==> src/rtl/meas_pkg.sv <==
// Shared definitions for the measurement-window sequencer: FSM state
// encodings and default widths.
package meas_pkg;

    // FSM state encoding
    localparam logic [1:0] ST_IDLE   = 2'd0;
    localparam logic [1:0] ST_ARM    = 2'd1;
    localparam logic [1:0] ST_RUN    = 2'd2;
    localparam logic [1:0] ST_REPORT = 2'd3;

    // Default widths
    localparam int DIV_W_DEF = 32;
    localparam int WIN_W_DEF = 16;
    localparam int CNT_W_DEF = 32;

endpackage

==> src/rtl/meas_tick_gen.sv <==
// Runtime-loadable tick divider. Counts 0..div and pulses tick for one
// cycle when the count equals div, then wraps. div==0 ticks every cycle.
// clr holds the counter at zero (used while no measurement is running).
module meas_tick_gen
    import meas_pkg::*;
#(
    parameter int DIV_W = DIV_W_DEF
) (
    input  logic             inclk,
    input  logic             reset,
    input  logic             clr,
    input  logic [DIV_W-1:0] div,
    output logic             tick
);

    logic [DIV_W-1:0] cnt_q;
    logic [DIV_W-1:0] cnt_d;

    // Tick on terminal count; next count wraps or is cleared
    always_comb begin
        tick  = (cnt_q == div);
        cnt_d = cnt_q + DIV_W'(1);
        if (clr || tick) begin
            cnt_d = '0;
        end
    end

    // Divider count register
    always_ff @(posedge inclk) begin
        if (reset) begin
            cnt_q <= '0;
        end else begin
            cnt_q <= cnt_d;
        end
    end

endmodule

==> src/rtl/meas_window_ctrl.sv <==
// Measurement sequencer: accepts a (divisor, window) command, counts
// synchronised rising edges of evt_in over exactly (div+1)*win cycles and
// returns the count over a valid/ready result handshake.
// Build option: define MEAS_SAT_EN to make the event counter saturate at
// its maximum on overflow; otherwise it wraps to zero. res_ovf is set in
// both cases.
module meas_window_ctrl
    import meas_pkg::*;
#(
    parameter int DIV_W = DIV_W_DEF,
    parameter int WIN_W = WIN_W_DEF,
    parameter int CNT_W = CNT_W_DEF
) (
    input  logic             inclk,
    input  logic             reset,
    input  logic             cmd_valid,
    output logic             cmd_ready,
    input  logic [DIV_W-1:0] cmd_div,
    input  logic [WIN_W-1:0] cmd_win,
    input  logic             cmd_abort,
    input  logic             evt_in,
    output logic             busy,
    output logic             res_valid,
    input  logic             res_ready,
    output logic [CNT_W-1:0] res_count,
    output logic             res_ovf
);

    logic [1:0]       state_q, state_d;
    logic [DIV_W-1:0] div_q, div_d;
    logic [WIN_W-1:0] win_q, win_d;
    logic [WIN_W-1:0] tick_cnt_q, tick_cnt_d;
    logic [CNT_W-1:0] evt_cnt_q, evt_cnt_d;
    logic             ovf_q, ovf_d;
    logic [CNT_W-1:0] res_count_q, res_count_d;
    logic             res_ovf_q, res_ovf_d;
    logic [1:0]       sync_q, sync_d;
    logic             prev_q, prev_d;

    logic             tick;
    logic             tick_clr;
    logic             evt_edge;
    logic [CNT_W-1:0] cnt_step;
    logic             ovf_step;

    // Divider only runs during RUN; ARM (and every other state) holds it at 0
    assign tick_clr = (state_q != ST_RUN);

    meas_tick_gen #(
        .DIV_W (DIV_W)
    ) u_tick_gen (
        .inclk (inclk),
        .reset (reset),
        .clr   (tick_clr),
        .div   (div_q),
        .tick  (tick)
    );

    assign cmd_ready = (state_q == ST_IDLE) && !reset;
    assign busy      = (state_q != ST_IDLE);
    assign res_valid = (state_q == ST_REPORT);
    assign res_count = res_count_q;
    assign res_ovf   = res_ovf_q;

    // Synchroniser and edge detector; prev follows sync every cycle, so in
    // ARM it captures the current level and a line already high is not counted
    always_comb begin
        sync_d   = {sync_q[0], evt_in};
        prev_d   = sync_q[1];
        evt_edge = sync_q[1] & ~prev_q;
    end

    // Event count after this cycle's edge, including overflow handling
    always_comb begin
        cnt_step = evt_cnt_q;
        ovf_step = ovf_q;
        if (evt_edge) begin
            if (evt_cnt_q == {CNT_W{1'b1}}) begin
                ovf_step = 1'b1;
`ifdef MEAS_SAT_EN
                cnt_step = evt_cnt_q;
`else
                cnt_step = '0;
`endif
            end else begin
                cnt_step = evt_cnt_q + CNT_W'(1);
            end
        end
    end

    // Sequencer FSM: window timing, counting and result latching
    always_comb begin
        state_d     = state_q;
        div_d       = div_q;
        win_d       = win_q;
        tick_cnt_d  = tick_cnt_q;
        evt_cnt_d   = evt_cnt_q;
        ovf_d       = ovf_q;
        res_count_d = res_count_q;
        res_ovf_d   = res_ovf_q;

        case (state_q)
            ST_IDLE: begin
                if (cmd_valid) begin
                    div_d     = cmd_div;
                    win_d     = cmd_win;
                    evt_cnt_d = '0;
                    ovf_d     = 1'b0;
                    state_d   = ST_ARM;
                end
            end
            ST_ARM: begin
                tick_cnt_d = '0;
                if (cmd_abort) begin
                    state_d = ST_IDLE;
                end else if (win_q == '0) begin
                    res_count_d = '0;
                    res_ovf_d   = 1'b0;
                    state_d     = ST_REPORT;
                end else begin
                    state_d = ST_RUN;
                end
            end
            ST_RUN: begin
                // Abort wins over a tick landing in the same cycle
                if (cmd_abort) begin
                    state_d = ST_IDLE;
                end else begin
                    evt_cnt_d = cnt_step;
                    ovf_d     = ovf_step;
                    if (tick) begin
                        if (tick_cnt_q == win_q - WIN_W'(1)) begin
                            // Final tick: result includes an edge on this cycle
                            res_count_d = cnt_step;
                            res_ovf_d   = ovf_step;
                            state_d     = ST_REPORT;
                        end else begin
                            tick_cnt_d = tick_cnt_q + WIN_W'(1);
                        end
                    end
                end
            end
            ST_REPORT: begin
                if (res_ready) begin
                    state_d = ST_IDLE;
                end
            end
            default: begin
                state_d = ST_IDLE;
            end
        endcase
    end

    // State, configuration, counter and result registers
    always_ff @(posedge inclk) begin
        if (reset) begin
            state_q     <= ST_IDLE;
            div_q       <= '0;
            win_q       <= '0;
            tick_cnt_q  <= '0;
            evt_cnt_q   <= '0;
            ovf_q       <= 1'b0;
            res_count_q <= '0;
            res_ovf_q   <= 1'b0;
            sync_q      <= '0;
            prev_q      <= 1'b0;
        end else begin
            state_q     <= state_d;
            div_q       <= div_d;
            win_q       <= win_d;
            tick_cnt_q  <= tick_cnt_d;
            evt_cnt_q   <= evt_cnt_d;
            ovf_q       <= ovf_d;
            res_count_q <= res_count_d;
            res_ovf_q   <= res_ovf_d;
            sync_q      <= sync_d;
            prev_q      <= prev_d;
        end
    end

endmodule
==> config.mk <==
export PLATFORM = asap7
export DESIGN_NAME = meas_window_ctrl
export DESIGN_NICKNAME = d
export VERILOG_FILES = /design/src/rtl/meas_pkg.sv /design/src/rtl/meas_tick_gen.sv /design/src/rtl/meas_window_ctrl.sv
export SDC_FILE = /design/constraint.sdc
export NUM_CORES = 1
export LEC_CHECK = 0
export ABC_AREA = 0
export BUFFER_PORTS_ARGS = -buffer_cell BUFx2_ASAP7_75t_R
export CORE_AREA = 1 1 22.1 22.3
export CORNER = TC
export CTS_CLUSTER_DIAMETER = 5
export DETAILED_ROUTE_END_ITERATION = 6
export DIE_AREA = 0 0 23.1 23.3
export HOLD_SLACK_MARGIN = 6.0
export PLACE_DENSITY = 0.52
export SYNTH_ARGS = -nofsm -noshare
export SYNTH_HDL_FRONTEND = slang
export SYNTH_HIERARCHICAL = 1
export SYNTH_MINIMUM_KEEP_SIZE = 0
export SYNTH_SLANG_ARGS = --single-unit
==> constraint.sdc <==
# times in ps, capacitances in fF
create_clock -name inclk -period 400 [get_ports inclk]
set_input_delay 40 -clock inclk [delete_from_list [all_inputs] [get_ports inclk]]
set_output_delay 40 -clock inclk [all_outputs]
set_load 5 [all_outputs]
==> results of run 1 <==
## flip-flops by register name (all words and copies together), names as in the netlist
register and flops:
state_q 2, div_q 32, evt_cnt_q 32, res_ovf 1, ovf_q 1, tick_cnt_q 16
res_count 32, win_q 16, u_tick_gen/cnt_q 32, sync_q 2, prev_q 1
## layout by cell type (no fill, tap or decap), drive strengths merged
master   instances
OA33             1
OR3             57
AND5             5
XOR2            54
AOI21           26
AND2            47
AO32            10
CKINVDC          4
AND3            57
OAI21           19
AOI22            3
DFFHQN         167
OA21            31
AO21            41
OA211           70
NOR3             6
OR5             11
XNOR2           12
NAND2          120
AND4            19
AO221            2
OR4             34
BUF            381
OA31             2
AO22             1
OR2             16
AOI211           3
INV            117
NOR2            52
OA222            1
OAI22            1
NAND3            3
## worst register-to-register path, stage by stage (launching register included)
cell and delay, ps:
DFFHQNx1 62, AND4x1 41, AND5x1 59, AND4x1 39, NOR2x1 15, AO21x1 23
OA33x2 42, BUFx6f 24, BUFx12f 31, OR4x1 39, AOI21x1 13
## what timing repair did
action | in CTS | in global routing
resized for setup | 4 | 2
cloned | 4 | 0
setup buffers | 4 | 9
setup endpoints to repair | 29 | 41
endpoints found under the hold margin | 56 | 34
hold buffers | 102 | 34
pin swaps | 5 | 4
## how the worst max path moves through the flow
| stage | start | endpoint | slack [ps] | cells after the start |
|---|---|---|---|---|
| global route | win_q[0]$_SDFFE_PP0P_ | res_count[12]$_SDFFE_PP0P_ | -17 | 10 |
| finish | win_q[2]$_SDFFE_PP0P_ | res_count[1]$_SDFFE_PP0P_ | -6 | 10 |
| CTS | div_q[17]$_SDFFE_PP0P_ | res_count[1]$_SDFFE_PP0P_ | -8 | 12 |
| floorplan | evt_cnt_q[2]$_SDFFE_PP0P_ | res_ovf$_SDFFE_PP0P_ | -35 | 9 |
| detailed placement | win_q[0]$_SDFFE_PP0P_ | res_count[1]$_SDFFE_PP0P_ | -18 | 10 |
| global placement | win_q[2]$_SDFFE_PP0P_ | res_count[12]$_SDFFE_PP0P_ | -16 | 10 |
## power by group
part | switching, uW | internal [uW] | total, uW
logic | 86.2 | 106 | 193
registers | 10.5 | 513 | 523
clock network | 220 | 215 | 435
## metal layers
metal	global-route usage (%)	part of all wire, %	up-vias
M7	0	0	-
M6	0	0	0
M5	2.46	3.0	0
M4	1.72	4.7	72
M3	13.6	50	289
M2	15.1	42	5386
M1	-	-	4200
## cells by family (layout without fill, tap and decap cells)
group / after synthesis / in the layout / share of synthesized area, %
flip-flops: 167 / 167 / 37.1
XOR/XNOR: 66 / 66 / 8.06
AND/OR/NAND/NOR: 427 / 427 / 29.9
buffers and inverters: 168 / 502 / 7.00
AO/OA/AOI/OAI: 211 / 211 / 18.0
## area by class of cell
class / count / area, um2
Clock buffer: 20 / 3.81
Clock inverter: 12 / 2.16
Fill cell: 2221 / 277
Inverter: 109 / 4.78
Multi-Input combinational cell: 704 / 73.5
Sequential cell: 167 / 48.7
Tap cell: 156 / 4.55
Timing Repair Buffer: 361 / 29.0
## through the flow
stage          instances  TNS [ps]  setup WS, ps
6_report            1529     -13.5         -6.44
5_1_grt             1529      -297         -17.1
4_1_cts             1486     -36.5         -7.73
3_5_place_dp        1344      -232         -18.4
3_3_place_gp        1344      -171         -15.9
2_1_floorplan       1039      -372         -34.6
==> results_dict.tcl, run 1 <==
set metrics [dict create \
    synth.most_common_cell "DFFHQNx1" \
    dr.pass1.iters 4 \
    slew_headroom_pct 46.5 \
    drc 0 \
    syn_area_per_cell_um2 0.126 \
    min-delay-start "cmd_win[11]" \
    worstPathCellList "AND4x1 > AND5x1 > AND4x1 > NOR2x1 > AO21x1 > OA33x2 > BUFx6f > BUFx12f > OR4x1 > AOI21x1" \
    die_w_um 23.1 \
    fmax_mhz 2460 \
    worstPathArrival_ps 479 \
    hpwl_um 2080 \
    synth_area_leaders "DFFHQNx1, NAND2x1, XOR2x2" \
    fin_crit_sh_pct 102 \
    hold_end "win_q[11]$_SDFFE_PP0P_" \
    skew_ps 6.22 \
    critPathBufInv 2 \
    start_util_pct 29.6 \
    h-tree-depth 4 \
    peakVddDrop_mv 2.83 \
    total_power_uw 1150 \
    m4_length_um 139 \
    maxCapViolations 0 \
    final_nets 1414 \
    violations "setup timing" \
    syn_to_final_growth_pct 26.7 \
    finalMaxSlewViolations 0 \
    r2r.worst_path.cells 10 \
    rows 78 \
    vias_per_cell 6.51 \
    crit_type "reg -> reg" \
    final_design_area_no_fill_um2 167 \
    async_flop_share_pct 0 \
    synthCells 1039 \
    end_kind "flip-flop" \
    route.m3.wl_um 1480 \
    synth_common_cells "DFFHQNx1, NAND2x1, INVx1" \
    final_util_pct 37.5 \
    p_per_area_nw_per_um2 6910 \
    cts_sinks 167 \
    reg2reg_to "res_count[1]$_SDFFE_PP0P_" \
    portBuffers 89 \
    coreArea_um2 444 \
    critPathTopFamily "simple AND/OR/NAND/NOR gates" \
    finalSetupViolCount 3 \
    grt_pass1_wl_um 4620 \
    yosysTopAreaCell "DFFHQNx1" \
    cp.required_ps 472 \
    drtIter0Drc 282 \
    status "complete, but fails checks" \
    min_path_cells 4 \
    drive_gt1_share_pct 46.0 \
    cp_max_fo 9 \
    root_buffer "BUFx4" \
    grt_max_degree 77 \
    rsz0062_at_grt "true" \
    min_path_type "in -> reg" \
    syn-num-nets 1093 \
    grt-ovfl-total 0 \
    yosysWarnings 33 \
    syn_area_um2 131 \
    period_minus_slack_ps 406 \
    p_leak_uw 0.164 \
    drt-wirelength-per-cell_um 1.93 \
    reg2reg_slack_ps -6 \
    ios 90 \
    antennaDiodeCount 0 \
    reg2reg_from "win_q[2]$_SDFFE_PP0P_" \
    worst_pin_slew_ps 171 \
    clk_pin_slew_ps 17 \
    first_global_vias 9422 \
    placed_area_um2 149 \
    slowest_stage "DFFHQNx1" \
    hold_viol_final 0 \
    routed_wl_um 2950 \
    drt.antenna.violating_nets 0 \
    synth_top_area_share_pct 37.1 \
    gp_congestion 0.534 \
    cp_common_cell "AND4x1" \
    grt_use_total_pct 6.74 \
    cts_tree "done" \
    worst_slack_ps -6.44 \
    cts_made_buffers 17 \
    clockBufferDepth 2 \
    dr_total_vias 9947 \
    yosysSeqAreaShare_pct 37.1 \
    ys.flop_type "DFFHQNx1" \
    die_area_um2 538 \
    wl_m2_um 1240 \
    slowest_delay_ps 62 \
    fin_hold_ws_ps 15.1 \
    synth-seq-cells 167 \
    critPathLaunchType "flip-flop" \
    worstSkewPairLatency_ps 91 \
    ys_types 35 \
    die_h_um 23.3 \
]
Note: power is estimated with default switching activity, not from simulation.
==> run 2: changes to the inputs <==
--- a/config.mk
+++ b/config.mk
@@ -13,7 +13,7 @@
 export DETAILED_ROUTE_END_ITERATION = 6
 export DIE_AREA = 0 0 23.1 23.3
 export HOLD_SLACK_MARGIN = 6.0
-export PLACE_DENSITY = 0.52
+export PLACE_DENSITY = 0.48
 export SYNTH_ARGS = -nofsm -noshare
 export SYNTH_HDL_FRONTEND = slang
 export SYNTH_HIERARCHICAL = 1
==> run 2 against run 1 <==
  * Final cell count grew 1.6%
  * Critical endpoint is now res_count[16]$_SDFFE_PP0P_
  * Largest power group unchanged
  * Via count grew 0.83%
  * Global-route usage is essentially flat
  * The run still ends with setup timing unresolved
==> results_dict.tcl, run 2 (same netlist as run 1, synthesis figures left out) <==
set metrics [dict create \
    status "complete, but fails checks" \
    violations "setup timing" \
    worst_pin_slew_ps 141 \
    clockBufferDepth 2 \
    antennaDiodeCount 0 \
    drt.antenna.violating_nets 0 \
    crit_type "reg -> reg" \
    peakVddDrop_mv 2.11 \
    worstPathArrival_ps 477 \
    cts_tree "done" \
    ios 90 \
    grt_max_degree 71 \
    slowest_stage "DFFHQNx1" \
    cp_max_fo 10 \
    globalRoutem4Util_pct 2.18 \
    rows 78 \
    clk_pin_slew_ps 18 \
    portBuffers 89 \
    die_w_um 23.1 \
    end_kind "flip-flop" \
    fill_cells 2190 \
    coreArea_um2 444 \
    drtIter0Drc 219 \
    critPathLaunchType "flip-flop" \
    wl_m2_um 1280 \
    grtUsagem2_pct 15.6 \
    drc 0 \
    cts_made_buffers 17 \
    syn_to_final_growth_pct 29.2 \
    maxCapViolations 0 \
    reg2reg_slack_ps -1 \
    first_global_vias 9392 \
    setup_tns_ps -3.13 \
    slew_headroom_pct 56.0 \
    period_minus_slack_ps 401 \
    hpwl_um 2110 \
    start_util_pct 29.6 \
    m4_length_um 145 \
    dpl.cell_count 1363 \
    drive_gt1_share_pct 47.2 \
    drt-wirelength-per-cell_um 1.88 \
    cp.required_ps 476 \
    p_leak_uw 0.168 \
    gp_congestion 0.537 \
    slowest_delay_ps 59 \
    finalSetupViolCount 5 \
    final_cell_mix "BUFx2, DFFHQNx1, BUFx3, NAND2x1, INVx1" \
    final_nets 1439 \
    grt-ovfl-total 0 \
    critPathBufInv 3 \
    root_buffer "BUFx4" \
    dr.pass1.iters 3 \
    worstPathCellList "INVx1 > XOR2x2 > AND4x1 > AND4x1 > AND2x2 > NAND2x1 > AO21x1 > OA33x2 > BUFx6f > BUFx6f > NAND2x1 > OA211x2" \
    worst_slack_ps -0.952 \
    p_per_area_nw_per_um2 6800 \
    grt_use_total_pct 6.77 \
    finalMaxSlewViolations 0 \
    fin_crit_sh_pct 100 \
    busiest_layer "M2" \
    hold_viol_final 0 \
    grt_pass1_wl_um 4620 \
    dr_total_vias 10030 \
    die_area_um2 538 \
    grtUsagem3_pct 13.3 \
    vias_per_cell 6.45 \
    critPathTopFamily "simple AND/OR/NAND/NOR gates" \
    stdcell_count 1554 \
    layout_commonest_cell "BUFx2" \
    route.m3.wl_um 1430 \
    cts_sinks 167 \
    fmax_mhz 2490 \
    min_path_type "in -> reg" \
    die_h_um 23.3 \
    routed_wl_um 2920 \
    skew_ps 6.99 \
    worstSkewPairLatency_ps 91 \
    rsz0062_at_grt "true" \
    h-tree-depth 4 \
    fin_hold_ws_ps 11.5 \
]
-- run 2: worst min-delay path: stages --
cell	delay, ps
BUFx2	13
BUFx2	38
AOI21x1	16
-- run 2: report_power, final --
group | switching [uW] | internal, uW
Clock | 228 | 202
Sequential | 9.98 | 512
Combinational | 88.9 | 113
-- run 2: path summary, 6_finish.rpt --
| path | from | to | cells after the start |
|---|---|---|---|
| worst max-delay path | div_q[17]$_SDFFE_PP0P_ | res_count[16]$_SDFFE_PP0P_ | 12 |
| worst min-delay path | reset | evt_cnt_q[25]$_SDFFE_PP0P_ | 3 |
| worst max register to register | div_q[17]$_SDFFE_PP0P_ | res_count[16]$_SDFFE_PP0P_ | 12 |
| worst min register to register | sync_q[0]$_SDFF_PP0_ | sync_q[1]$_SDFF_PP0_ | 1 |
-- run 2: stage by stage --
stage / cell area [um2] / util, % / total power [uW] / setup slack (ps)
floorplan: 132 / - / 668 / -34.6
global placement: 151 / 34.0 / 713 / -11.1
detailed placement: 151 / 34.0 / 713 / -13.1
CTS: 166 / 37.5 / 1160 / -3.54
global route: 170 / 38.3 / 1190 / -15.1
finish: 170 / 38.3 / 1150 / -0.952
-- run 2: final cells by class --
| cell class | count | area, um2 | share of cell area [%] |
|---|---|---|---|
| multi-input combinational | 704 | 73.9 | 43.5 |
| sequential | 167 | 48.7 | 28.7 |
| timing repair buffer | 386 | 31.1 | 18.3 |
| inverter | 109 | 4.78 | 2.82 |
| tap | 156 | 4.55 | 2.68 |
| clock buffer | 18 | 3.44 | 2.03 |
| clock inverter | 14 | 3.22 | 1.90 |
-- run 2: per-layer routing --
layer  part of all wire [%]  vias up
M5                      2.3        0
M3                       49      302
M6                        0        0
M7                        0        -
M4                      5.0       61
M1                        -     4250
M2                       44     5417
-- run 2: repair_timing --
action	4_1_cts	5_1_grt
endpoints found under the setup margin	32	37
hold buffers	114	35
gates cloned	0	0
gates resized for setup	2	8
endpoints found under the hold margin	62	35
pin swaps	2	7
setup buffers	8	2
==> run 3: changes to the inputs <==
--- a/config.mk
+++ b/config.mk
@@ -9,9 +9,11 @@
 export BUFFER_PORTS_ARGS = -buffer_cell BUFx2_ASAP7_75t_R
 export CORE_AREA = 1 1 22.1 22.3
 export CORNER = TC
+export CTS_BUF_LIST = BUFx8_ASAP7_75t_R
 export CTS_CLUSTER_DIAMETER = 5
 export DETAILED_ROUTE_END_ITERATION = 6
 export DIE_AREA = 0 0 23.1 23.3
+export GPL_TIMING_DRIVEN = 0
 export HOLD_SLACK_MARGIN = 6.0
 export PLACE_DENSITY = 0.48
 export SYNTH_ARGS = -nofsm -noshare
==> run 3 against run 2 <==
  * The run still ends with setup timing unresolved
  * Critical path depth decreased by 2
  * Fmax decreased by 4.2%
  * Final cell count shrank 9.4%
  * Setup slack got worse by 17 ps
  * Non-clock buffer count is 146 lower
  * Die area unchanged
  * Core utilization shrank 3.0 points
  * Critical path type unchanged
  * Largest cell class unchanged
==> results_dict.tcl, run 3 (same netlist as run 1, synthesis figures left out) <==
set metrics [dict create \
    status "complete, but fails checks" \
    start_util_pct 29.6 \
    grtUsagem2_pct 17.2 \
    final_cell_mix "BUFx2, DFFHQNx1, NAND2x1, INVx1, OA211x2" \
    maxCapViolations 0 \
    worstPathArrival_ps 472 \
    setup_tns_ps -414 \
    hold_viol_final 0 \
    total_power_uw 1080 \
    vias_per_cell 6.90 \
    slowest_stage "DFFHQNx1" \
    hold_end "win_q[1]$_SDFFE_PP0P_" \
    critPathLaunchType "flip-flop" \
    p_leak_uw 0.149 \
    skew_ps 5.60 \
    period_minus_slack_ps 418 \
    drc 0 \
    cp.required_ps 454 \
    seq_area_um2 48.7 \
    fin_crit_sh_pct 105 \
    globalRoutem4Util_pct 2.15 \
    ios 90 \
    rows 78 \
    peakVddDrop_mv 2.47 \
    drive_gt1_share_pct 41.6 \
    dr.pass1.iters 3 \
    coreArea_um2 444 \
    slew_headroom_pct 71.6 \
    first_global_vias 9116 \
    clockBufferDepth 2 \
    slowest_delay_ps 74 \
    fmax_mhz 2390 \
    p_per_area_nw_per_um2 6890 \
    antennaDiodeCount 0 \
    grtUsagem3_pct 15.0 \
    die_w_um 23.1 \
    syn_to_final_growth_pct 19.0 \
    die_h_um 23.3 \
    min-delay-start "cmd_win[1]" \
    worstSkewPairLatency_ps 69 \
    final_util_pct 35.3 \
    reg2reg_slack_ps -18 \
    routed_wl_um 3260 \
    portBuffers 89 \
    drt-wirelength-per-cell_um 2.31 \
    finalSetupViolCount 35 \
    finalMaxSlewViolations 0 \
    r2r.worst_path.cells 10 \
    worstPathCellList "INVx1 > AND2x2 > OR4x1 > AND2x2 > OR4x1 > OA33x2 > BUFx6f > BUFx12f > NAND2x1 > OA211x2" \
    clk_pin_slew_ps 19 \
    cp_max_fo 7 \
    layout_commonest_cell "BUFx2" \
    reg2reg_to "res_count[20]$_SDFFE_PP0P_" \
    cts_made_buffers 17 \
    grt_pass1_wl_um 4950 \
    final_nets 1293 \
    h-tree-depth 4 \
    grt-ovfl-total 0 \
    violations "setup timing" \
    busiest_layer "M2" \
    rsz0062_at_grt "true" \
    min_path_type "in -> reg" \
    grt_use_total_pct 7.50 \
    multi_input_area_um2 74.2 \
    worst_pin_slew_ps 91.0 \
    hpwl_um 2380 \
    gp_congestion 0.545 \
    worst_slack_ps -18.4 \
    fill_cells 2176 \
    cts_sinks 167 \
    cts_tree "done" \
    drtIter0Drc 247 \
    dr_total_vias 9709 \
    die_area_um2 538 \
    min_path_cells 3 \
    grt_max_degree 17 \
    crit_type "reg -> reg" \
    root_buffer "BUFx8" \
    drt.antenna.violating_nets 0 \
    reg2reg_from "tick_cnt_q[8]$_SDFFE_PP0P_" \
    end_kind "flip-flop" \
]
==> run 3: cell count changes in the layout (fill, tap and decap cells not counted), sizes merged <==
cell     change
INV          +5
BUF        -145
CKINVDC      -6
==> run 3: where the power goes <==
part	total, uW	internal, uW	leakage [uW]	switching, uW
Clock	381	178	0.00595	204
Sequential	523	512	0.0370	10.9
Combinational	174	89.5	0.106	84.4
==> run 3: worst max path at each step <==
stage                                     startpoint                    endpoint  slack, ps  cells after the start
after detailed placement   evt_cnt_q[2]$_SDFFE_PP0P_        res_ovf$_SDFFE_PP0P_        -67                      9
after floorplan            evt_cnt_q[2]$_SDFFE_PP0P_        res_ovf$_SDFFE_PP0P_        -35                      9
final                     tick_cnt_q[8]$_SDFFE_PP0P_  res_count[20]$_SDFFE_PP0P_        -18                     10
after CTS                      win_q[1]$_SDFFE_PP0P_  res_count[23]$_SDFFE_PP0P_        -15                     10
after global routing           win_q[0]$_SDFFE_PP0P_  res_count[10]$_SDFFE_PP0P_        -29                     10
after global placement     evt_cnt_q[2]$_SDFFE_PP0P_        res_ovf$_SDFFE_PP0P_        -67                      9
==> run 3: layer usage <==
layer | vias to the layer above | routed length, um
M7 | - | 0
M3 | 360 | 1590
M4 | 69 | 177
M2 | 5323 | 1410
M1 | 3957 | -
M5 | 0 | 77
M6 | 0 | 0
==> run 3: area by class of cell <==
type                       instances  area share [%]
inverter                         109            3.05
clock inverter                    13            1.03
clock buffer                      19            2.13
sequential                       167            31.1
tap                              156            2.91
timing repair buffer             182            9.12
multi-input combinational        704            47.5
buffer                            58            3.17
==> run 3: critical path, delay by kind of cell (launching register included) <==
| kind | cells | cell delay (ps) |
|---|---|---|
| compound gates | 2 | 84 |
| flops | 1 | 74 |
| simple gates | 5 | 153 |
| buf+inv | 3 | 85 |
==> run 3: repair_timing <==
item / 4_1_cts / 5_1_grt
setup buffers: 33 / 7
hold buffers: 50 / 0
endpoints found under the setup margin: 54 / 43
pin swaps: 21 / 6
endpoints found under the hold margin: 49 / 0
resized for setup: 22 / 4
cloned: 3 / 0
==> run 3: per-stage QoR <==
stage | cells | hold WS (ps) | setup WS (ps) | instance area [um2]
after floorplan | 1039 | 46.0 | -34.6 | 132
after global placement | 1284 | 49.3 | -67.1 | 143
after detailed placement | 1284 | 49.3 | -66.9 | 143
after CTS | 1401 | 11.7 | -15.0 | 156
after global routing | 1408 | 9.15 | -29.0 | 156
final | 1408 | 16.1 | -18.4 | 156
